This run uses the IHP SG13G2 PDK with a modified .lib file. The gates' delay, capacitance and power values were changed, so the results differ from those of the original IHP SG13G2. The other PDK files (.lef, .gds, wire RC) are unchanged.

<file path="config.mk">
export PLATFORM = ihp-sg13g2
export DESIGN_NAME = pipe_stage_skid
export DESIGN_NICKNAME = d
export VERILOG_FILES = /design/src/rtl/pipe_stage_skid.sv
export SDC_FILE = /design/constraint.sdc
export NUM_CORES = 1
export LEC_CHECK = 0
export BUFFER_PORTS_ARGS = -buffer_cell sg13g2_buf_2
export CAP_MARGIN = 20
export CORE_MARGIN = 20
export CORE_UTILIZATION = 54
export CTS_CLUSTER_DIAMETER = 100
export DETAILED_ROUTE_END_ITERATION = 10
export GPL_TIMING_DRIVEN = 0
export LIB_FILES = /design/modified/sg13g2_stdcell_typ_1p20V_25C.lib
export PLACE_DENSITY_LB_ADDON = 0.05
export SLEW_MARGIN = 20
export SYNTH_ARGS = -nofsm -noshare
export SYNTH_HDL_FRONTEND = slang
export SYNTH_SLANG_ARGS = --single-unit
</file>
<file path="constraint.sdc">
create_clock -name clk -period 1.7 [get_ports clk]
set_clock_uncertainty 0.2 [all_clocks]
set_input_delay 0.34 -clock clk [delete_from_list [all_inputs] [get_ports clk]]
set_output_delay 0.34 -clock clk [all_outputs]
set_load 0.02 [all_outputs]
</file>
<file path="src/rtl/pipe_stage_skid.sv">
// Pipeline-stage register with valid/ready handshake, two-entry skid buffer
// and synchronous flush that inserts a bubble.
module pipe_stage_skid #(
    parameter int DATA_W      = 96,
    parameter int CTRL_W      = 10,
    parameter bit ZERO_BUBBLE = 1'b1
) (
    input  logic              clk,
    input  logic              rst_n,
    input  logic              in_valid,
    output logic              in_ready,
    input  logic [DATA_W-1:0] in_data,
    input  logic [CTRL_W-1:0] in_ctrl,
    output logic              out_valid,
    input  logic              out_ready,
    output logic [DATA_W-1:0] out_data,
    output logic [CTRL_W-1:0] out_ctrl,
    input  logic              flush,
    output logic [1:0]        occupancy
);

    typedef enum logic [1:0] {
        ST_EMPTY = 2'd0,
        ST_ONE   = 2'd1,
        ST_FULL  = 2'd2
    } state_e;

    state_e            state_q, state_d;
    logic [DATA_W-1:0] main_data_q, main_data_d;
    logic [CTRL_W-1:0] main_ctrl_q, main_ctrl_d;
    logic [DATA_W-1:0] skid_data_q, skid_data_d;
    logic [CTRL_W-1:0] skid_ctrl_q, skid_ctrl_d;
    logic              in_fire_s;
    logic              out_fire_s;

    // Ready depends on the state register alone, so out_ready never reaches it.
    assign in_ready   = (state_q != ST_FULL);
    assign out_valid  = (state_q != ST_EMPTY);
    assign out_data   = main_data_q;
    assign occupancy  = state_q;
    assign in_fire_s  = in_valid & in_ready;
    assign out_fire_s = out_valid & out_ready;

    // Control payload masking while the stage holds a bubble.
    always_comb begin
        if (ZERO_BUBBLE && (state_q == ST_EMPTY)) begin
            out_ctrl = {CTRL_W{1'b0}};
        end else begin
            out_ctrl = main_ctrl_q;
        end
    end

    // Next-state and payload movement for the head/skid pair.
    always_comb begin
        state_d     = state_q;
        main_data_d = main_data_q;
        main_ctrl_d = main_ctrl_q;
        skid_data_d = skid_data_q;
        skid_ctrl_d = skid_ctrl_q;
        if (flush) begin
            // Payload registers are left untouched; only the state empties.
            state_d = ST_EMPTY;
        end else begin
            case (state_q)
                ST_EMPTY: begin
                    if (in_fire_s) begin
                        main_data_d = in_data;
                        main_ctrl_d = in_ctrl;
                        state_d     = ST_ONE;
                    end else begin
                        state_d = ST_EMPTY;
                    end
                end
                ST_ONE: begin
                    if (in_fire_s && out_fire_s) begin
                        main_data_d = in_data;
                        main_ctrl_d = in_ctrl;
                        state_d     = ST_ONE;
                    end else if (in_fire_s) begin
                        skid_data_d = in_data;
                        skid_ctrl_d = in_ctrl;
                        state_d     = ST_FULL;
                    end else if (out_fire_s) begin
                        state_d = ST_EMPTY;
                    end else begin
                        state_d = ST_ONE;
                    end
                end
                ST_FULL: begin
                    if (out_fire_s) begin
                        main_data_d = skid_data_q;
                        main_ctrl_d = skid_ctrl_q;
                        state_d     = ST_ONE;
                    end else begin
                        state_d = ST_FULL;
                    end
                end
                default: begin
                    state_d = ST_EMPTY;
                end
            endcase
        end
    end

    // State and payload registers.
    always_ff @(posedge clk or negedge rst_n) begin
        if (!rst_n) begin
            state_q     <= ST_EMPTY;
            main_data_q <= {DATA_W{1'b0}};
            main_ctrl_q <= {CTRL_W{1'b0}};
            skid_data_q <= {DATA_W{1'b0}};
            skid_ctrl_q <= {CTRL_W{1'b0}};
        end else begin
            state_q     <= state_d;
            main_data_q <= main_data_d;
            main_ctrl_q <= main_ctrl_d;
            skid_data_q <= skid_data_d;
            skid_ctrl_q <= skid_ctrl_d;
        end
    end

endmodule

</file>
<file path="ihp-sg13g2_excerpts/config.mk">
# Some lines of ihp-sg13g2/config.mk
# The design's config.mk overrides what is set with ?=.
export DONT_USE_CELLS += \
sg13g2_lgcp_1 \
sg13g2_sighold \
sg13g2_slgcp_1 \
sg13g2_dfrbp_2
export IO_PLACER_V ?= Metal2
export IO_PLACER_H ?= Metal3
export MIN_ROUTING_LAYER    ?= Metal2
export MAX_ROUTING_LAYER    ?= Metal5
</file>
<file path="ihp-sg13g2_excerpts/tech.lef">
# Some lines of ihp-sg13g2/lef/sg13g2_tech.lef
LAYER Metal1
  TYPE ROUTING ;
  DIRECTION HORIZONTAL ;
  PITCH 0.42 ;
  WIDTH 0.16 ;
END Metal1
LAYER Metal2
  TYPE ROUTING ;
  DIRECTION VERTICAL ;
  PITCH 0.48 ;
  WIDTH 0.20 ;
END Metal2
LAYER Metal3
  TYPE ROUTING ;
  DIRECTION HORIZONTAL ;
  PITCH 0.42 ;
  WIDTH 0.20 ;
END Metal3
LAYER Metal4
  TYPE ROUTING ;
  DIRECTION VERTICAL ;
  PITCH 0.48 ;
  WIDTH 0.20 ;
END Metal4
LAYER Metal5
  TYPE ROUTING ;
  DIRECTION HORIZONTAL ;
  PITCH 0.42 ;
  WIDTH 0.20 ;
END Metal5
# Some lines of ihp-sg13g2/lef/sg13g2_stdcell.lef
SITE CoreSite
  CLASS CORE ;
  SIZE 0.48 BY 3.78 ;
END CoreSite
</file>
<file path="ihp-sg13g2_excerpts/setRC.tcl">
# Some lines of ihp-sg13g2/setRC.tcl
# kohm/um and pF/um, for estimates until the routed wires are extracted.
set_layer_rc -layer Metal2 -resistance 2.53519E-03 -capacitance 1.69121E-04
set_layer_rc -layer Metal3 -resistance 1.54329E-03 -capacitance 1.82832E-04
set_layer_rc -layer Metal4 -resistance 6.31424E-04 -capacitance 1.66454E-04
set_layer_rc -layer Metal5 -resistance 6.84051E-04 -capacitance 8.57431E-05
set_wire_rc -signal -resistance 2.07259E-03 -capacitance 1.73072E-04
set_wire_rc -clock -resistance 2.48603E-03 -capacitance 1.44812E-04
</file>
<file path="ihp-sg13g2_excerpts/modified/cells.lib">
/* Modified .lib (not the original IHP SG13G2 values) */
/* An excerpt, not the whole library; the values are the modified ones that the flow read. It holds,
   for a selection of cell families, the type with the most instances after synthesis of run 1. Some
   cells of the worst setup path after synthesis of run 1 are included. Some of that path's arcs
   have their delay table, with only the index points near the path's slews and loads. Where several
   tables fit an arc's edges, the slowest sets its delay; tables that set no delay on this path are
   left out. Further tables are examples, with their first few index points only. Other cells,
   attributes and tables are omitted. */
/* /design/modified/sg13g2_stdcell_typ_1p20V_25C.lib (modified) */
library (sg13g2_stdcell_typ_1p20V_25C) {
  delay_model : table_lookup;
  capacitive_load_unit (1,pf);
  leakage_power_unit : "1pW";
  time_unit : "1ns";
  voltage_unit : "1V";
  nom_voltage : 1.2;
  power_lut_template (POWER_7x7ds1) {
    variable_1 : input_transition_time;
    variable_2 : total_output_net_capacitance;
  }
  lu_table_template (TIMING_DELAY_7x7ds1) {
    variable_1 : input_net_transition;
    variable_2 : total_output_net_capacitance;
  }
  power_lut_template (passive_POWER_7x1ds1) {
    variable_1 : input_transition_time;
  }
  cell (sg13g2_a21oi_1) {
    area : 9.072;
    cell_leakage_power : 48.0803;
    pin (Y) {
      direction : "output";
      function : "!((A1*A2)+B1)";
      timing () {
        related_pin : "A1";
        timing_sense : negative_unate;
        timing_type : combinational;
        cell_rise (TIMING_DELAY_7x7ds1) {
          index_1 ("0.0186, 0.0966");
          index_2 ("0.001, 0.0234, 0.039");
          values ( \
            "0.0436265, 0.166194, 0.249924", \
            "0.0675625, 0.196381, 0.280506" \
          );
        }
      }
    }
    pin (A1) {
      direction : "input";
      capacitance : 0.00253169;
    }
    pin (A2) {
      direction : "input";
      capacitance : 0.00256157;
    }
    pin (B1) {
      direction : "input";
      capacitance : 0.00241776;
    }
  }
  cell (sg13g2_and2_1) {
    area : 9.072;
    cell_leakage_power : 96.327;
    pin (X) {
      direction : "output";
      function : "(A*B)";
      timing () {
        related_pin : "B";
        timing_sense : positive_unate;
        timing_type : combinational;
        cell_rise (TIMING_DELAY_7x7ds1) {
          index_1 ("0.0186, 0.0966");
          index_2 ("0.001, 0.0234");
          values ( \
            "0.0864546, 0.170443", \
            "0.124174, 0.209125" \
          );
        }
      }
    }
    pin (A) {
      direction : "input";
      capacitance : 0.00264426;
    }
    pin (B) {
      direction : "input";
      capacitance : 0.00263756;
    }
  }
  cell (sg13g2_buf_1) {
    area : 7.2576;
    cell_leakage_power : 48.5395;
    pin (X) {
      direction : "output";
      function : "A";
      internal_power () {
        related_pin : "A";
        rise_power (POWER_7x7ds1) {
          index_1 ("0.0186, 0.0966");
          index_2 ("0.001, 0.0234, 0.039");
          values ( \
            "0.00365723, 0.00391963, 0.00391289", \
            "0.00348355, 0.00369863, 0.00374778" \
          );
        }
      }
    }
    pin (A) {
      direction : "input";
      capacitance : 0.00181071;
    }
  }
  cell (sg13g2_buf_16) {
    area : 45.36;
    pin (X) {
      direction : "output";
      function : "A";
      timing () {
        related_pin : "A";
        timing_sense : positive_unate;
        timing_type : combinational;
        cell_rise (TIMING_DELAY_7x7ds1) {
          index_1 ("0.0186, 0.0966");
          index_2 ("0.001, 0.3744");
          values ( \
            "0.0749993, 0.174122", \
            "0.125437, 0.22616" \
          );
        }
      }
    }
    pin (A) {
      direction : "input";
      capacitance : 0.0136399;
    }
  }
  cell (sg13g2_dfrbpq_1) {
    area : 48.9888;
    cell_leakage_power : 347.151;
    pin (Q) {
      direction : "output";
      function : "IQ";
      timing () {
        related_pin : "CLK";
        timing_sense : non_unate;
        timing_type : rising_edge;
        cell_rise (TIMING_DELAY_7x7ds1) {
          index_1 ("0.0186, 0.0966");
          index_2 ("0.001, 0.0234, 0.039");
          values ( \
            "0.15006, 0.212694, 0.254277", \
            "0.186128, 0.249314, 0.291009" \
          );
        }
      }
    }
    pin (CLK) {
      direction : "input";
      capacitance : 0.00265889;
      internal_power () {
        rise_power (passive_POWER_7x1ds1) {
          index_1 ("0.0186, 0.0966");
          values ( \
            "0.0110468, 0.0106605" \
          );
        }
      }
    }
    pin (D) {
      direction : "input";
      capacitance : 0.00136284;
    }
    pin (RESET_B) {
      direction : "input";
      capacitance : 0.00488319;
    }
    ff (IQ,IQN) {
      clear : "RESET_B'";
      clocked_on : "CLK";
      next_state : "D";
    }
  }
  cell (sg13g2_inv_1) {
    area : 5.4432;
    cell_leakage_power : 46.6224;
    pin (Y) {
      direction : "output";
      function : "!(A)";
      timing () {
        related_pin : "A";
        timing_sense : negative_unate;
        timing_type : combinational;
        cell_rise (TIMING_DELAY_7x7ds1) {
          index_1 ("0.0186, 0.0966, 0.174");
          index_2 ("0.001, 0.0234, 0.039");
          values ( \
            "0.0263228, 0.108668, 0.164015", \
            "0.0509868, 0.163045, 0.220598", \
            "0.0633079, 0.206118, 0.270383" \
          );
        }
      }
    }
    pin (A) {
      direction : "input";
      capacitance : 0.0025807;
    }
  }
  cell (sg13g2_mux2_1) {
    area : 18.144;
    cell_leakage_power : 152.73;
    pin (X) {
      direction : "output";
      function : "(!S*A0)+(S*A1)";
      timing () {
        related_pin : "S";
        timing_sense : negative_unate;
        timing_type : combinational;
        when : "(A0 * !A1)";
        cell_fall (TIMING_DELAY_7x7ds1) {
          index_1 ("0.0186, 0.0966, 0.174");
          index_2 ("0.001, 0.0234, 0.039");
          values ( \
            "0.15524, 0.229246, 0.269708", \
            "0.192631, 0.266557, 0.307156", \
            "0.216458, 0.290251, 0.331017" \
          );
        }
      }
      internal_power () {
        related_pin : "S";
        rise_power (POWER_7x7ds1) {
          index_1 ("0.0186, 0.0966");
          index_2 ("0.001, 0.0234");
          values ( \
            "0.00744295, 0.00775504", \
            "0.00736805, 0.00766432" \
          );
        }
      }
    }
    pin (A0) {
      direction : "input";
      capacitance : 0.00225225;
    }
    pin (A1) {
      direction : "input";
      capacitance : 0.00233653;
    }
    pin (S) {
      direction : "input";
      capacitance : 0.00409075;
    }
  }
  cell (sg13g2_nand2_1) {
    area : 7.2576;
    cell_leakage_power : 34.9356;
    pin (Y) {
      direction : "output";
      function : "!(A*B)";
      timing () {
        related_pin : "A";
        timing_sense : negative_unate;
        timing_type : combinational;
        cell_rise (TIMING_DELAY_7x7ds1) {
          index_1 ("0.0186, 0.0966");
          index_2 ("0.001, 0.0234");
          values ( \
            "0.0211277, 0.0807801", \
            "0.0406462, 0.120447" \
          );
        }
      }
    }
    pin (A) {
      direction : "input";
      capacitance : 0.00303023;
    }
    pin (B) {
      direction : "input";
      capacitance : 0.00312703;
    }
  }
  cell (sg13g2_nor2b_1) {
    area : 9.072;
    cell_leakage_power : 109.417;
    pin (Y) {
      direction : "output";
      function : "!(A+!B_N)";
      timing () {
        related_pin : "A";
        timing_sense : negative_unate;
        timing_type : combinational;
        cell_rise (TIMING_DELAY_7x7ds1) {
          index_1 ("0.0186, 0.0966, 0.174");
          index_2 ("0.001, 0.0234");
          values ( \
            "0.0490976, 0.233642", \
            "0.0809732, 0.28267", \
            "0.0981567, 0.329155" \
          );
        }
      }
    }
    pin (A) {
      direction : "input";
      capacitance : 0.00251419;
    }
    pin (B_N) {
      direction : "input";
      capacitance : 0.0019487;
    }
  }
  cell (sg13g2_o21ai_1) {
    area : 9.072;
    cell_leakage_power : 49.3896;
    pin (Y) {
      direction : "output";
      function : "!((A1+A2)*B1)";
      timing () {
        related_pin : "A2";
        timing_sense : negative_unate;
        timing_type : combinational;
        cell_fall (TIMING_DELAY_7x7ds1) {
          index_1 ("0.0186, 0.0966");
          index_2 ("0.001, 0.0234");
          values ( \
            "0.0664549, 0.225907", \
            "0.105736, 0.285172" \
          );
        }
      }
    }
    pin (A1) {
      direction : "input";
      capacitance : 0.00289953;
    }
    pin (A2) {
      direction : "input";
      capacitance : 0.00287292;
    }
    pin (B1) {
      direction : "input";
      capacitance : 0.00276028;
    }
  }
  cell (sg13g2_or2_1) {
    area : 9.072;
    cell_leakage_power : 91.916;
    pin (X) {
      direction : "output";
      function : "(A+B)";
      timing () {
        related_pin : "A";
        timing_sense : positive_unate;
        timing_type : combinational;
        cell_rise (TIMING_DELAY_7x7ds1) {
          index_1 ("0.0186, 0.0966");
          index_2 ("0.001, 0.0234, 0.039");
          values ( \
            "0.0546757, 0.118671, 0.160801", \
            "0.0907245, 0.155227, 0.197409" \
          );
        }
      }
    }
    pin (A) {
      direction : "input";
      capacitance : 0.00241938;
    }
    pin (B) {
      direction : "input";
      capacitance : 0.00225118;
    }
  }
}
</file>
Results with the modified .lib:
# Word level (Yosys, flattened, before mapping)

Index checks and enable logic that the tools add are counted.

Bits in registers: 214
Latch bits: 0
Bits in writable memories: 0
Memory bits (read-only): 0
Bits of input ports: 111
Logic and storage cells: 37
Memories: 0

Add/subtract/negate cells: 0
Multipliers: 0
Divide/modulo/power cells: 0
$lt $le $gt $ge: 0
Equality and inequality tests: 6
Shift operators: 0
Muxes and demuxes: 16
Bitwise operators: 4
Reductions and logical operators: 6

Operators by type and width:

| kind                 | count |
|---|---|
| $mux W96             | 3 |
| $pmux W96 S3         | 1 |
| $mux W10             | 4 |
| $pmux W10 S3         | 1 |
| $mux W2              | 4 |
| $ne A2 B2 Y1 const B | 4 |
| $pmux W2 S3          | 1 |
| $reduce_and A5 Y1    | 1 |
| $reduce_and A4 Y1    | 1 |
| $reduce_bool A3 Y1   | 1 |
| $and A1 B1 Y1        | 2 |
| $eq A2 B1 Y1 const B | 1 |
| $eq A2 B2 Y1 const B | 1 |
| $logic_not A2 Y1     | 1 |
| $mux W1              | 2 |
| $not A1 Y1           | 2 |
| $reduce_bool A2 Y1   | 1 |
| $logic_and A1 B1 Y1  | 1 |

# Logic depth before layout (Yosys ltp)

Gate-level depths: netlist of run 1.

Depth after elaboration: 7
Depth in mapped cells: 8

# Least setup slack after synthesis of run 1

No wires, ideal clock.

Kind: input -> register
Start: input out_ready
End: register main_data_q[19] (netlist: out_data[19])
Library setup time: 0.118 ns
Arrival: 1.276 ns
Required time: 1.382 ns
Slack: 0.105 ns
Cell stages on the path: 8
Path through: buf_4 -> and2_1 -> o21ai_1 -> a21oi_1 -> buf_4 -> buf_16 -> buf_16 -> mux2_1

Longest elaborated chain between the ends: 4

Ends and longest elaborated chain:

| element                       | RTL line | text |
|---|---|---|
| start, declared               | 15       | `input logic out_ready,` |
| $and A1 B1 Y1 *               | 42       | `assign out_fire_s = out_valid & out_ready;` |
| $logic_and A1 B1 Y1           | 75       | `if (in_fire_s && out_fire_s) begin` |
| $ne A2 B2 Y1 (no line)        | --       |  |
| $reduce_and A5 Y1 (no line) * | --       |  |
| end signal, assigned          | 109      | `main_data_q <= {DATA_W{1'b0}};` |
| end signal, assigned          | 115      | `main_data_q <= main_data_d;` |
| end, declared                 | 29       | `logic [DATA_W-1:0] main_data_q, main_data_d;` |

Every way passes the cells marked *; elsewhere a longest branch is shown, timed or not.
A chain may end at the register's enable or synchronous reset.

# Final worst setup path of run 1

Start: register state_q[1] (netlist: occupancy[1])
End: output out_ctrl[1]

Longest elaborated chain between the ends: 2

Ends and longest elaborated chain:

| element                | RTL line | text |
|---|---|---|
| start, declared        | 28       | `state_e state_q, state_d;` |
| start signal, assigned | 114      | `state_q <= state_d;` |
| $logic_not A2 Y1       | 46       | `if (ZERO_BUBBLE && (state_q == ST_EMPTY)) begin` |
| $mux W10               | 46       |  |
| end, declared          | 17       | `output logic [CTRL_W-1:0] out_ctrl,` |

Every way passes these cells.

# Use of the excerpt's cells after synthesis of run 1

Instances and area:

| cell type                    | count | area of all instances (µm²) |
|---|---|---|
| mux2_1                       | 318   | 5769.8 |
| dfrbpq_1                     | 214   | 10483.6 |
| buf_1                        | 18    | 130.6 |
| nor2b_1                      | 11    | 99.8 |
| buf_16                       | 5     | 226.8 |
| o21ai_1                      | 3     | 27.2 |
| a21oi_1                      | 2     | 18.1 |
| and2_1                       | 2     | 18.1 |
| nand2_1                      | 2     | 14.5 |
| inv_1                        | 2     | 10.9 |
| or2_1                        | 1     | 9.1 |
| types not in the excerpt (6) | 21    | 252.2 |
| all cells                    | 599   | 17060.8 |

# Slew, load and delay along the worst setup path after synthesis of run 1

No wires, ideal clock.

Kind: input -> register
Input arrival: 0.3400 ns

Arc by arc:

| cell type | pins  | transitions | input slew (ns) | fanout | load (pF) | arc delay (ns) |
|---|---|---|---|---|---|---|
| buf_4     | A->X  | rise->rise  | 0.0000          | 6      | 0.0160    | 0.0980 |
| and2_1    | B->X  | rise->rise  | 0.0438          | 1      | 0.0030    | 0.1063 |
| o21ai_1   | A2->Y | rise->fall  | 0.0331          | 2      | 0.0052    | 0.1046 |
| a21oi_1   | A1->Y | fall->rise  | 0.0953          | 1      | 0.0031    | 0.0792 |
| buf_4     | A->X  | rise->rise  | 0.0500          | 7      | 0.0324    | 0.1520 |
| buf_16    | A->X  | rise->rise  | 0.0669          | 10     | 0.0802    | 0.1275 |
| buf_16    | A->X  | rise->rise  | 0.0478          | 10     | 0.0413    | 0.1046 |
| mux2_1    | S->X  | rise->fall  | 0.0342          | 1      | 0.0014    | 0.1640 |

Arrival: 1.2761 ns
Required time: 1.3816 ns
Slack: 0.1055 ns

Results with the modified .lib:
==> flow_summary.toml, run 1 <==
[setup_path]
setup.worst_path.start_class = "register"
critical_path.startpoint = "occupancy[1]$_DFF_PN0_"
rr_worst_depth = 11
cp.arrival_ns = 1.27
timing.rr.start = "occupancy[1]$_DFF_PN0_"
cp-end-kind = "output pin"
worstPathRequired_ns = 1.16
worstSetupPathType = "register to output pin"
cp_max_fo = 6

[synth]
avgSynthCellArea_um2 = 28.48
synth_area_mm2 = 0.01706
ys_warn_count = 1
synth_cells = 599
synth_cell_types = 17
syn_nets = 710
synth-seq-cells = 214
ys_seq_area_frac = 0.6145

[cts]
insertion_delay_ns = 0.40
root_buffer = "buf_8"
cts_buffers = 32
cts.sinks = 214
cts_tree = "built"
clock_path_buffers = 3
clk_pin_slew_ns = 0.04
htree_levels = 2

[sta]
setup_violations = 39
finalMaxSlewViolations = 0
setup_ws_ns = -0.1146
max_slew_margin = 0.8757
hold_viol_final = 0
worstMarginPinSlew_ns = 0.3118
timing.fmax_ghz = 0.5511
grt_setup_unrepaired = "true"
drv_fanout = 0
fin_crit_ns = 1.815
finalCritPeriodShare = 1.067

[global_routing]
antenna_found_initial = 0
track_usage = 0.09936
grt_max_degree = 9
grt_pass1_wl_um = 54410
grt.overflow.total = 0
grt_pass1_vias = 7174

[place]
pre_cts_slack_ns = -1.077
place_hpwl_um = 26270
port_buffers = 219
gp_congestion = 0.5595

[detailed_routing]
num_vias = 6427
vias_per_cell = 6.092
metal2_length_um = 20790
ant_nets = 0
route.metal3.wl_um = 15550
routed_wl_um = 36880
metal4WireLength_um = 542
drcViolationCount = 0
drtIter0Drc = 203
drt_first_pass_iters = 4
avgRoutedWirePerCell_um = 34.96

[final_layout]
final_nets = 1166
drive_above_1_share = 0.3223
area_delta_synth_final_pct = 38.92
diodes = 0
num-fill-cells = 1077

[job]
maxCapViolations = 0

[floorplan]
die_y_um = 217.7
dieArea_mm2 = 0.04741
die_w_um = 217.7
tap_cells = 0
core_mm2 = 0.03080
io_pins = 221
core.rowCount = 46
initial_utilization = 0.5540

[min_path]
hold_depth = 3
min_from = "flush"
hold_class = "primary input to register"

[outcome]
status = "finished, violations left"
violations = "negative setup slack"

[power]
leakagePower_nw = 356.2
fin_total_pwr_mw = 13.59
power.density_mw_per_mm2 = 573.5
ir_worst_vdd_v = 0.006252
-- cells by family after synthesis --
| logic type | after synthesis | share of synthesized area |
|---|---|---|
| muxes | 318 | 0.3382 |
| and+or+nand+nor | 21 | 0.01085 |
| buffers and inverters | 41 | 0.03382 |
| DFF | 214 | 0.6145 |
| AOI/OAI and AO/OA | 5 | 0.002659 |
-- where the power goes --
group / switching [mW] / internal (mW) / total (mW)
combinational: 0.900 / 1.00 / 1.90
sequential: 0.381 / 8.35 / 8.74
clock: 1.30 / 1.66 / 2.95
-- per-stage QoR --
stage / std cells / utilization / area (um2) / hold WS, ns / TNS [ns]
6_report: 1055 / 0.7696 / 23700 / 0.04220 / -1.197
5_1_grt: 1055 / 0.7696 / 23700 / 0.03415 / -5.801
4_1_cts: 1051 / 0.7563 / 23290 / 0.003676 / -0.4039
2_1_floorplan: 599 / - / 17060 / 0.09838 / 0
3_5_place_dp: 889 / 0.6352 / 19560 / 0.1096 / -131.72
3_3_place_gp: 818 / 0.6185 / 19050 / 0.1083 / -490.81
-- worst max-delay path, cell delays in order (launching register included) --
cell	delay, ns
dfrbpq_2	0.22
buf_8	0.11
nor2_2	0.04
buf_2	0.12
buf_1	0.11
nor2b_1	0.10
buf_2	0.17
-- cell type report --
cell class | instances | area (um2) | area share
sequential | 214 | 10490 | 0.4425
multi-input combinational | 344 | 6035 | 0.2546
timing repair buffer | 424 | 5126 | 0.2163
clock buffer | 33 | 1388 | 0.05856
buffer | 37 | 640.5 | 0.02702
inverter | 2 | 18.14 | 0.0007655
clock inverter | 1 | 7.258 | 0.0003062
-- cell usage in the layout, fill, tap and decap left out --
master,n
mux2_1,318
buf_2,236
dfrbpq_1,212
dlygate4sd3_1,107
buf_1,62
buf_16,40
buf_8,32
buf_4,17
nor2b_2,7
nor2b_1,5
o21ai_1,3
inv_2,2
nor2_1,2
and2_1,2
dfrbpq_2,2
inv_4,1
nand2_2,1
nor2_2,1
a21oi_1,1
or2_1,1
nand3_1,1
nand2_1,1
a21oi_2,1
-- what timing repair did --
action,in CTS,in global routing
gates cloned,0,0
endpoints found under the hold margin,107,0
hold buffers,107,0
setup buffers,24,7
pin swaps,5,6
resized for setup,67,80
setup endpoints to repair,182,237
-- cell usage after synthesis --
cell      count  area [um2]
buf_4         9       130.6
o21ai_1       3       27.22
and2_1        2       18.14
buf_1        18       130.6
nand2_1       2       14.52
nand3_1       1       9.072
a21oi_1       2       18.14
inv_1         2       10.89
buf_2         6       54.43
mux2_1      318        5770
nor2b_2       1       12.70
buf_16        5       226.8
buf_8         1       23.59
nor2_1        3       21.77
dfrbpq_1    214       10480
nor2b_1      11       99.79
or2_1         1       9.072
-- state kept, by name, summed over array words and instances, names as in the netlist --
signal	count
main_ctrl_q	10
skid_data_q	96
skid_ctrl_q	10
occupancy	2
out_data	96
-- per-layer routing --
metal,GRT usage,vias to the layer above,share of wire
Metal5,0,-,0.000027
Metal4,0.001758,2,0.015
Metal3,0.1516,92,0.42
Metal2,0.2560,3084,0.56
Metal1,-,3249,-
-- worst paths after layout --
check | end | slack [ns]
max reg2reg | occupancy[0]$_DFF_PN0_ | -0.10
min | occupancy[1]$_DFF_PN0_ | 0.04
max in group asynchronous | main_ctrl_q[3]$_DFFE_PN0P_ | 0.11
min in group asynchronous | skid_data_q[94]$_DFFE_PN0P_ | 0.46
min reg2reg | main_ctrl_q[8]$_DFFE_PN0P_ | 0.12
max | out_ctrl[1] | -0.11
Power figures use the tool's default switching activity.
==> run 2: changes to the inputs <==
--- a/config.mk
+++ b/config.mk
@@ -5,6 +5,7 @@
 export SDC_FILE = /design/constraint.sdc
 export NUM_CORES = 1
 export LEC_CHECK = 0
+export ABC_CLOCK_PERIOD_IN_PS = 1700
 export BUFFER_PORTS_ARGS = -buffer_cell sg13g2_buf_2
 export CAP_MARGIN = 20
 export CORE_MARGIN = 20
@@ -13,7 +14,7 @@
 export DETAILED_ROUTE_END_ITERATION = 10
 export GPL_TIMING_DRIVEN = 0
 export LIB_FILES = /design/modified/sg13g2_stdcell_typ_1p20V_25C.lib
-export PLACE_DENSITY_LB_ADDON = 0.05
+export PLACE_DENSITY = 0.81
 export SLEW_MARGIN = 20
 export SYNTH_ARGS = -nofsm -noshare
 export SYNTH_HDL_FRONTEND = slang
==> constraint.sdc (replaced) <==
create_clock -name clk -period 1.7 [get_ports clk]
set_clock_uncertainty 0.2 [all_clocks]
set_input_delay 0.34 -clock clk [delete_from_list [all_inputs] [get_ports clk]]
set_output_delay 0.34 -clock clk [all_outputs]
set_load 0.005 [all_outputs]
Results with the modified .lib:
==> run 2 against run 1 <==
Effect of this change:
- the run still ends with negative setup slack unresolved
- maximum frequency up 1.8%
- routed wire length up 9.2%
- combinational power decreased by 12%
- cell count grew 0.47%
- final area rose by 0.26%
- global-route usage up 0.68 points
- die area stayed put
- non-clock buffer count increased by 5
- critical endpoint is now out_data[54]$_DFFE_PN0P_
==> flow_summary.toml, run 2 (synthesized netlist as in run 1, its figures left out) <==
[outcome]
status = "finished, violations left"
violations = "negative setup slack"

[final_layout]
area_delta_synth_final_pct = 39.29
final_cell_mix = "318 x mux2_1, 238 x buf_2, 212 x dfrbpq_1, 107 x dlygate4sd3_1, 68 x buf_1"
final_nets = 1171
final_util = 0.7716
stdcell_count = 1060
drive_above_1_share = 0.3189
final_common_cell = "mux2_1"
diodes = 0

[cts]
cts_tree = "built"
htree_levels = 2
clock_path_buffers = 3
insertion_delay_ns = 0.40
root_buffer = "buf_8"
clk_pin_slew_ns = 0.04
cts.sinks = 214
cts_buffers = 32

[sta]
finalMaxSlewViolations = 0
setup_violations = 12
finalCritPeriodShare = 1.048
fin_crit_ns = 1.782
hold_viol_final = 0
grt_setup_unrepaired = "true"
max_slew_margin = 0.8692
setup_ws_ns = -0.08199
timing.fmax_ghz = 0.5612
worstMarginPinSlew_ns = 0.3280
drv_fanout = 0

[floorplan]
tap_cells = 0
dieArea_mm2 = 0.04741
core_mm2 = 0.03080
core.rowCount = 46
die_w_um = 217.7
die_y_um = 217.7
initial_utilization = 0.5540
io_pins = 221

[place]
gp_congestion = 0.5996
place_inst = 890
place_hpwl_um = 27820
port_buffers = 219

[detailed_routing]
ant_nets = 0
route.metal3.wl_um = 16640
drcViolationCount = 0
metal2_length_um = 22660
avgRoutedWirePerCell_um = 38.01
routed_wl_um = 40290
vias_per_cell = 6.289
num_vias = 6666
metal4WireLength_um = 990
drtIter0Drc = 306
drt_first_pass_iters = 4

[setup_path]
worstSetupPathType = "register to register"
cp_slowest_cell = "dfrbpq_2"
worstPathRequired_ns = 1.77
cpPeakStageDelay_ns = 0.22
cp-end-kind = "register"
rr_worst_depth = 10
critPathBufInv = 7
cp_common_cell = "buf_1"
r2r-end = "out_data[54]$_DFFE_PN0P_"
cp_cell_sequence = "buf_1 > nand2_2 > buf_8 > buf_16 > buf_16 > buf_1 > buf_1 > buf_2 > mux2_1 > mux2_1"
crit_family = "buffers and inverters"
cp_max_fo = 6
setup.worst_path.start_class = "register"
r2r_slack_ns = -0.08
cp.arrival_ns = 1.85
timing.rr.start = "occupancy[1]$_DFF_PN0_"

[global_routing]
grt.overflow.total = 0
antenna_found_initial = 0
grt_max_degree = 9
track_usage = 0.1061
grt_pass1_vias = 7351
grt_pass1_wl_um = 57840

[min_path]
min_from = "flush"
whs_endpoint = "occupancy[1]$_DFF_PN0_"
hold_depth = 3
hold_class = "primary input to register"

[power]
power.density_mw_per_mm2 = 565.4
fin_total_pwr_mw = 13.44
leakagePower_nw = 361.2
ir_worst_vdd_v = 0.03106

[job]
maxCapViolations = 0
==> run 2: cell count changes in the layout (fill, tap and decap cells not counted) <==
cell and change:
buf_2 +2, a21oi_2 -1, buf_8 -9, buf_16 +4
inv_8 +1, a21oi_1 +1, inv_4 -1, buf_4 +2
buf_1 +6
==> run 2: layout make-up <==
class	count	area (um2)
fillers	1006	7034
inverters	2	25.40
plain buffers	37	671.3
flip-flops and latches	214	10490
clock buffers	33	1388
multi-input cells	344	6029
repair buffers	429	5155
clock inverters	1	7.258
==> run 2: repair_timing <==
action / CTS / global route
pin swaps: 4 / 4
hold buffers: 106 / 1
setup buffers: 21 / 14
gates resized for setup: 83 / 51
setup endpoints to repair: 227 / 134
endpoints found under the hold margin: 106 / 1
==> run 2: worst max-delay path by stage <==
stage,from,to,slack (ns),depth (start not counted)
floorplan,out_ready,out_data[19]$_DFFE_PN0P_,0.11,8
global placement,rst_n,skid_data_q[90]$_DFFE_PN0P_,-2.19,1
detailed placement,in_valid,out_data[23]$_DFFE_PN0P_,-1.07,10
CTS,occupancy[1]$_DFF_PN0_,out_ctrl[2],-0.04,5
global route,occupancy[1]$_DFF_PN0_,out_data[54]$_DFFE_PN0P_,-0.14,10
finish,occupancy[1]$_DFF_PN0_,out_data[54]$_DFFE_PN0P_,-0.08,10
==> run 2: worst min-delay path: stages <==
cell	delay, ns
buf_2	0.10
or2_1	0.08
o21ai_1	0.08
==> run 2: routing by layer <==
layer,part of all wire,GRT usage,up-vias
Metal5,0,0,-
Metal4,0.025,0.002591,0
Metal3,0.41,0.1596,142
Metal2,0.56,0.2756,3268
Metal1,-,-,3256
==> run 2: stage by stage <==
step,setup TNS (ns),worst slack (ns),hold WS (ns),cell area (um2)
final,-0.2655,-0.08199,0.05346,23760
after global routing,-3.348,-0.1412,0.03925,23760
after CTS,-0.2716,-0.03792,0.004778,23250
after detailed placement,-133.15,-1.069,0.1094,19570
after global placement,-476.85,-2.195,0.1088,19050
after floorplan,0,0.1057,0.09838,17060
==> run 2: power breakdown <==
part | switching, mW | internal, mW | total, mW
Combinational | 0.681 | 0.992 | 1.67
Clock | 1.33 | 1.66 | 2.99
Sequential | 0.420 | 8.35 | 8.77
==> run 3: changes to the inputs <==
--- a/config.mk
+++ b/config.mk
@@ -15,6 +15,7 @@
 export GPL_TIMING_DRIVEN = 0
 export LIB_FILES = /design/modified/sg13g2_stdcell_typ_1p20V_25C.lib
 export PLACE_DENSITY = 0.81
+export SETUP_SLACK_MARGIN = 0.5
 export SLEW_MARGIN = 20
 export SYNTH_ARGS = -nofsm -noshare
 export SYNTH_HDL_FRONTEND = slang
Results with the modified .lib:
==> run 3 against run 2 <==
Effect of this change:
- the flow still finishes with violations (negative setup slack)
- non-clock buffer count up 108
- sequential share of layout area is 5.7 points lower
- sequential cell count stayed put
- total power rose by 7.5%
- worst setup slack worse by 0.076 ns
==> flow_summary.toml, run 3 (synthesized netlist as in run 1, its figures left out) <==
[outcome]
status = "finished, violations left"
violations = "negative setup slack"

[cts]
insertion_delay_ns = 0.41
root_buffer = "buf_8"
cts_buffers = 32
clock_path_buffers = 3
htree_levels = 2
clk_pin_slew_ns = 0.04
cts_tree = "built"
cts.sinks = 214

[power]
ir_worst_vdd_v = 0.007130
fin_total_pwr_mw = 14.44
pwr-share-seq = 0.622
power_frac_comb = 0.166
switching_power_mw = 2.871
power.density_mw_per_mm2 = 522.7
switching_share = 0.1988
clockPowerShare = 0.213
leakagePower_nw = 311.5
power.internal_mw = 11.57

[sta]
max_slew_margin = 0.8736
setup_ws_ns = -0.1583
grt_setup_unrepaired = "true"
drv_fanout = 0
finalMaxSlewViolations = 0
timing.fmax_ghz = 0.5381
setup_violations = 135
finalCritPeriodShare = 1.093
worstMarginPinSlew_ns = 0.3169
fin_crit_ns = 1.858
hold_viol_final = 0

[setup_path]
r2r-end = "main_ctrl_q[6]$_DFFE_PN0P_"
setup.worst_path.start_class = "register"
cp_common_cell = "buf_8"
cpPeakStageDelay_ns = 0.24
cp_max_fo = 8
cp.arrival_ns = 1.93
cp_cell_sequence = "buf_8 > and2_1 > o21ai_1 > a21oi_1 > buf_8 > buf_1 > buf_8 > buf_16 > buf_16 > mux2_1"
cp-end-kind = "register"
timing.rr.start = "occupancy[1]$_DFF_PN0_"
worstSetupPathType = "register to register"
cp_slowest_cell = "o21ai_1"
worstPathRequired_ns = 1.77
rr_worst_depth = 10
critical_path.startpoint = "occupancy[1]$_DFF_PN0_"
r2r_slack_ns = -0.16

[global_routing]
grt_pass1_vias = 7794
grt_pass1_wl_um = 64690
grt_max_degree = 9
grt.overflow.total = 0
antenna_found_initial = 0
track_usage = 0.1195

[detailed_routing]
metal2_length_um = 28450
ant_nets = 0
vias_per_cell = 6.543
drtIter0Drc = 433
routed_wl_um = 50560
route.metal3.wl_um = 19640
metal4WireLength_um = 2467
num_vias = 7642
avgRoutedWirePerCell_um = 43.28
drt_first_pass_iters = 5
drcViolationCount = 0

[final_layout]
finish.instance_area_mm2 = 0.02763
drive_above_1_share = 0.4015
final_common_cell = "mux2_1"
num-fill-cells = 611
diodes = 0
final_cell_mix = "318 x mux2_1, 163 x buf_2, 142 x dfrbpq_1, 116 x buf_1, 109 x buf_8"
area_delta_synth_final_pct = 61.97
stdcell_count = 1168
final_nets = 1279

[min_path]
hold_class = "primary input to register"
hold_depth = 3
min_from = "flush"
whs_endpoint = "occupancy[1]$_DFF_PN0_"

[floorplan]
die_w_um = 217.7
core_mm2 = 0.03080
die_y_um = 217.7
dieArea_mm2 = 0.04741
io_pins = 221
tap_cells = 0
core.rowCount = 46
initial_utilization = 0.5540

[place]
placed_area_mm2 = 0.02000
gp_congestion = 0.6060
place_inst = 886
place_hpwl_um = 27110
port_buffers = 219

[job]
maxCapViolations = 0
==> run 3: repair_timing <==
| item | 4_1_cts | 5_1_grt |
|---|---|---|
| setup endpoints to repair | 493 | 410 |
| hold endpoints to repair | 108 | 0 |
| pin swaps | 6 | 3 |
| setup buffers | 88 | 52 |
| gates resized for setup | 282 | 144 |
| hold buffers | 108 | 0 |
==> run 3: through the flow <==
| stage | hold slack [ns] | util | setup slack, ns | TNS [ns] |
|---|---|---|---|---|
| after global placement | 0.1083 | 0.6335 | -2.194 | -459.08 |
| final | 0.02518 | 0.8973 | -0.1583 | -12.01 |
| after detailed placement | 0.1096 | 0.6495 | -1.072 | -109.81 |
| after global routing | 0.02682 | 0.8973 | -0.2371 | -26.70 |
| after floorplan | 0.09838 | - | 0.1221 | 0 |
| after CTS | 0.002320 | 0.8463 | -0.03388 | -0.7588 |
==> run 3: how the worst max path moves through the flow <==
| stage | endpoint | slack, ns | depth (start not counted) |
|---|---|---|---|
| finish | main_ctrl_q[6]$_DFFE_PN0P_ | -0.16 | 10 |
| global route | main_ctrl_q[6]$_DFFE_PN0P_ | -0.24 | 10 |
| detailed placement | out_data[24]$_DFFE_PN0P_ | -1.07 | 10 |
| floorplan | out_data[19]$_DFFE_PN0P_ | 0.12 | 8 |
| global placement | skid_data_q[76]$_DFFE_PN0P_ | -2.19 | 1 |
| CTS | out_ctrl[7] | -0.03 | 6 |
==> run 3: area by class of cell <==
type | count | area, um2 | share of cell area
clock buffer | 33 | 1388 | 0.05023
inverter | 2 | 25.40 | 0.0009192
clock inverter | 1 | 7.258 | 0.0002626
sequential | 214 | 10610 | 0.3841
timing repair buffer | 535 | 8270 | 0.2993
multi-input combinational | 344 | 6037 | 0.2185
buffer | 39 | 1292 | 0.04675
==> run 3: power by group through the flow <==
stage          clock [mW]  combinational (mW)  sequential (mW)
2_1_floorplan           0               0.790             8.68
3_3_place_gp            0                1.35             8.81
3_5_place_dp            0                1.45             8.79
4_1_cts              2.98                1.92             8.77
5_1_grt              3.23                2.55             9.05
6_report             3.07                2.39             8.98
==> run 3: routing by layer <==
metal | vias up | GRT usage | share of wire
Metal4 | 0 | 0.003793 | 0.049
Metal3 | 287 | 0.1691 | 0.39
Metal2 | 3880 | 0.3232 | 0.56
Metal5 | - | 0 | 0
Metal1 | 3475 | - | -
==> run 3: worst max-delay path, delay by kind of cell, from the launching register on <==
family                 cells  cell delay (ns)
buffers and inverters      6             0.69
AOI/OAI and AO/OA          2             0.38
muxes                      1             0.19
DFF                        1             0.18
and+or+nand+nor            1             0.09
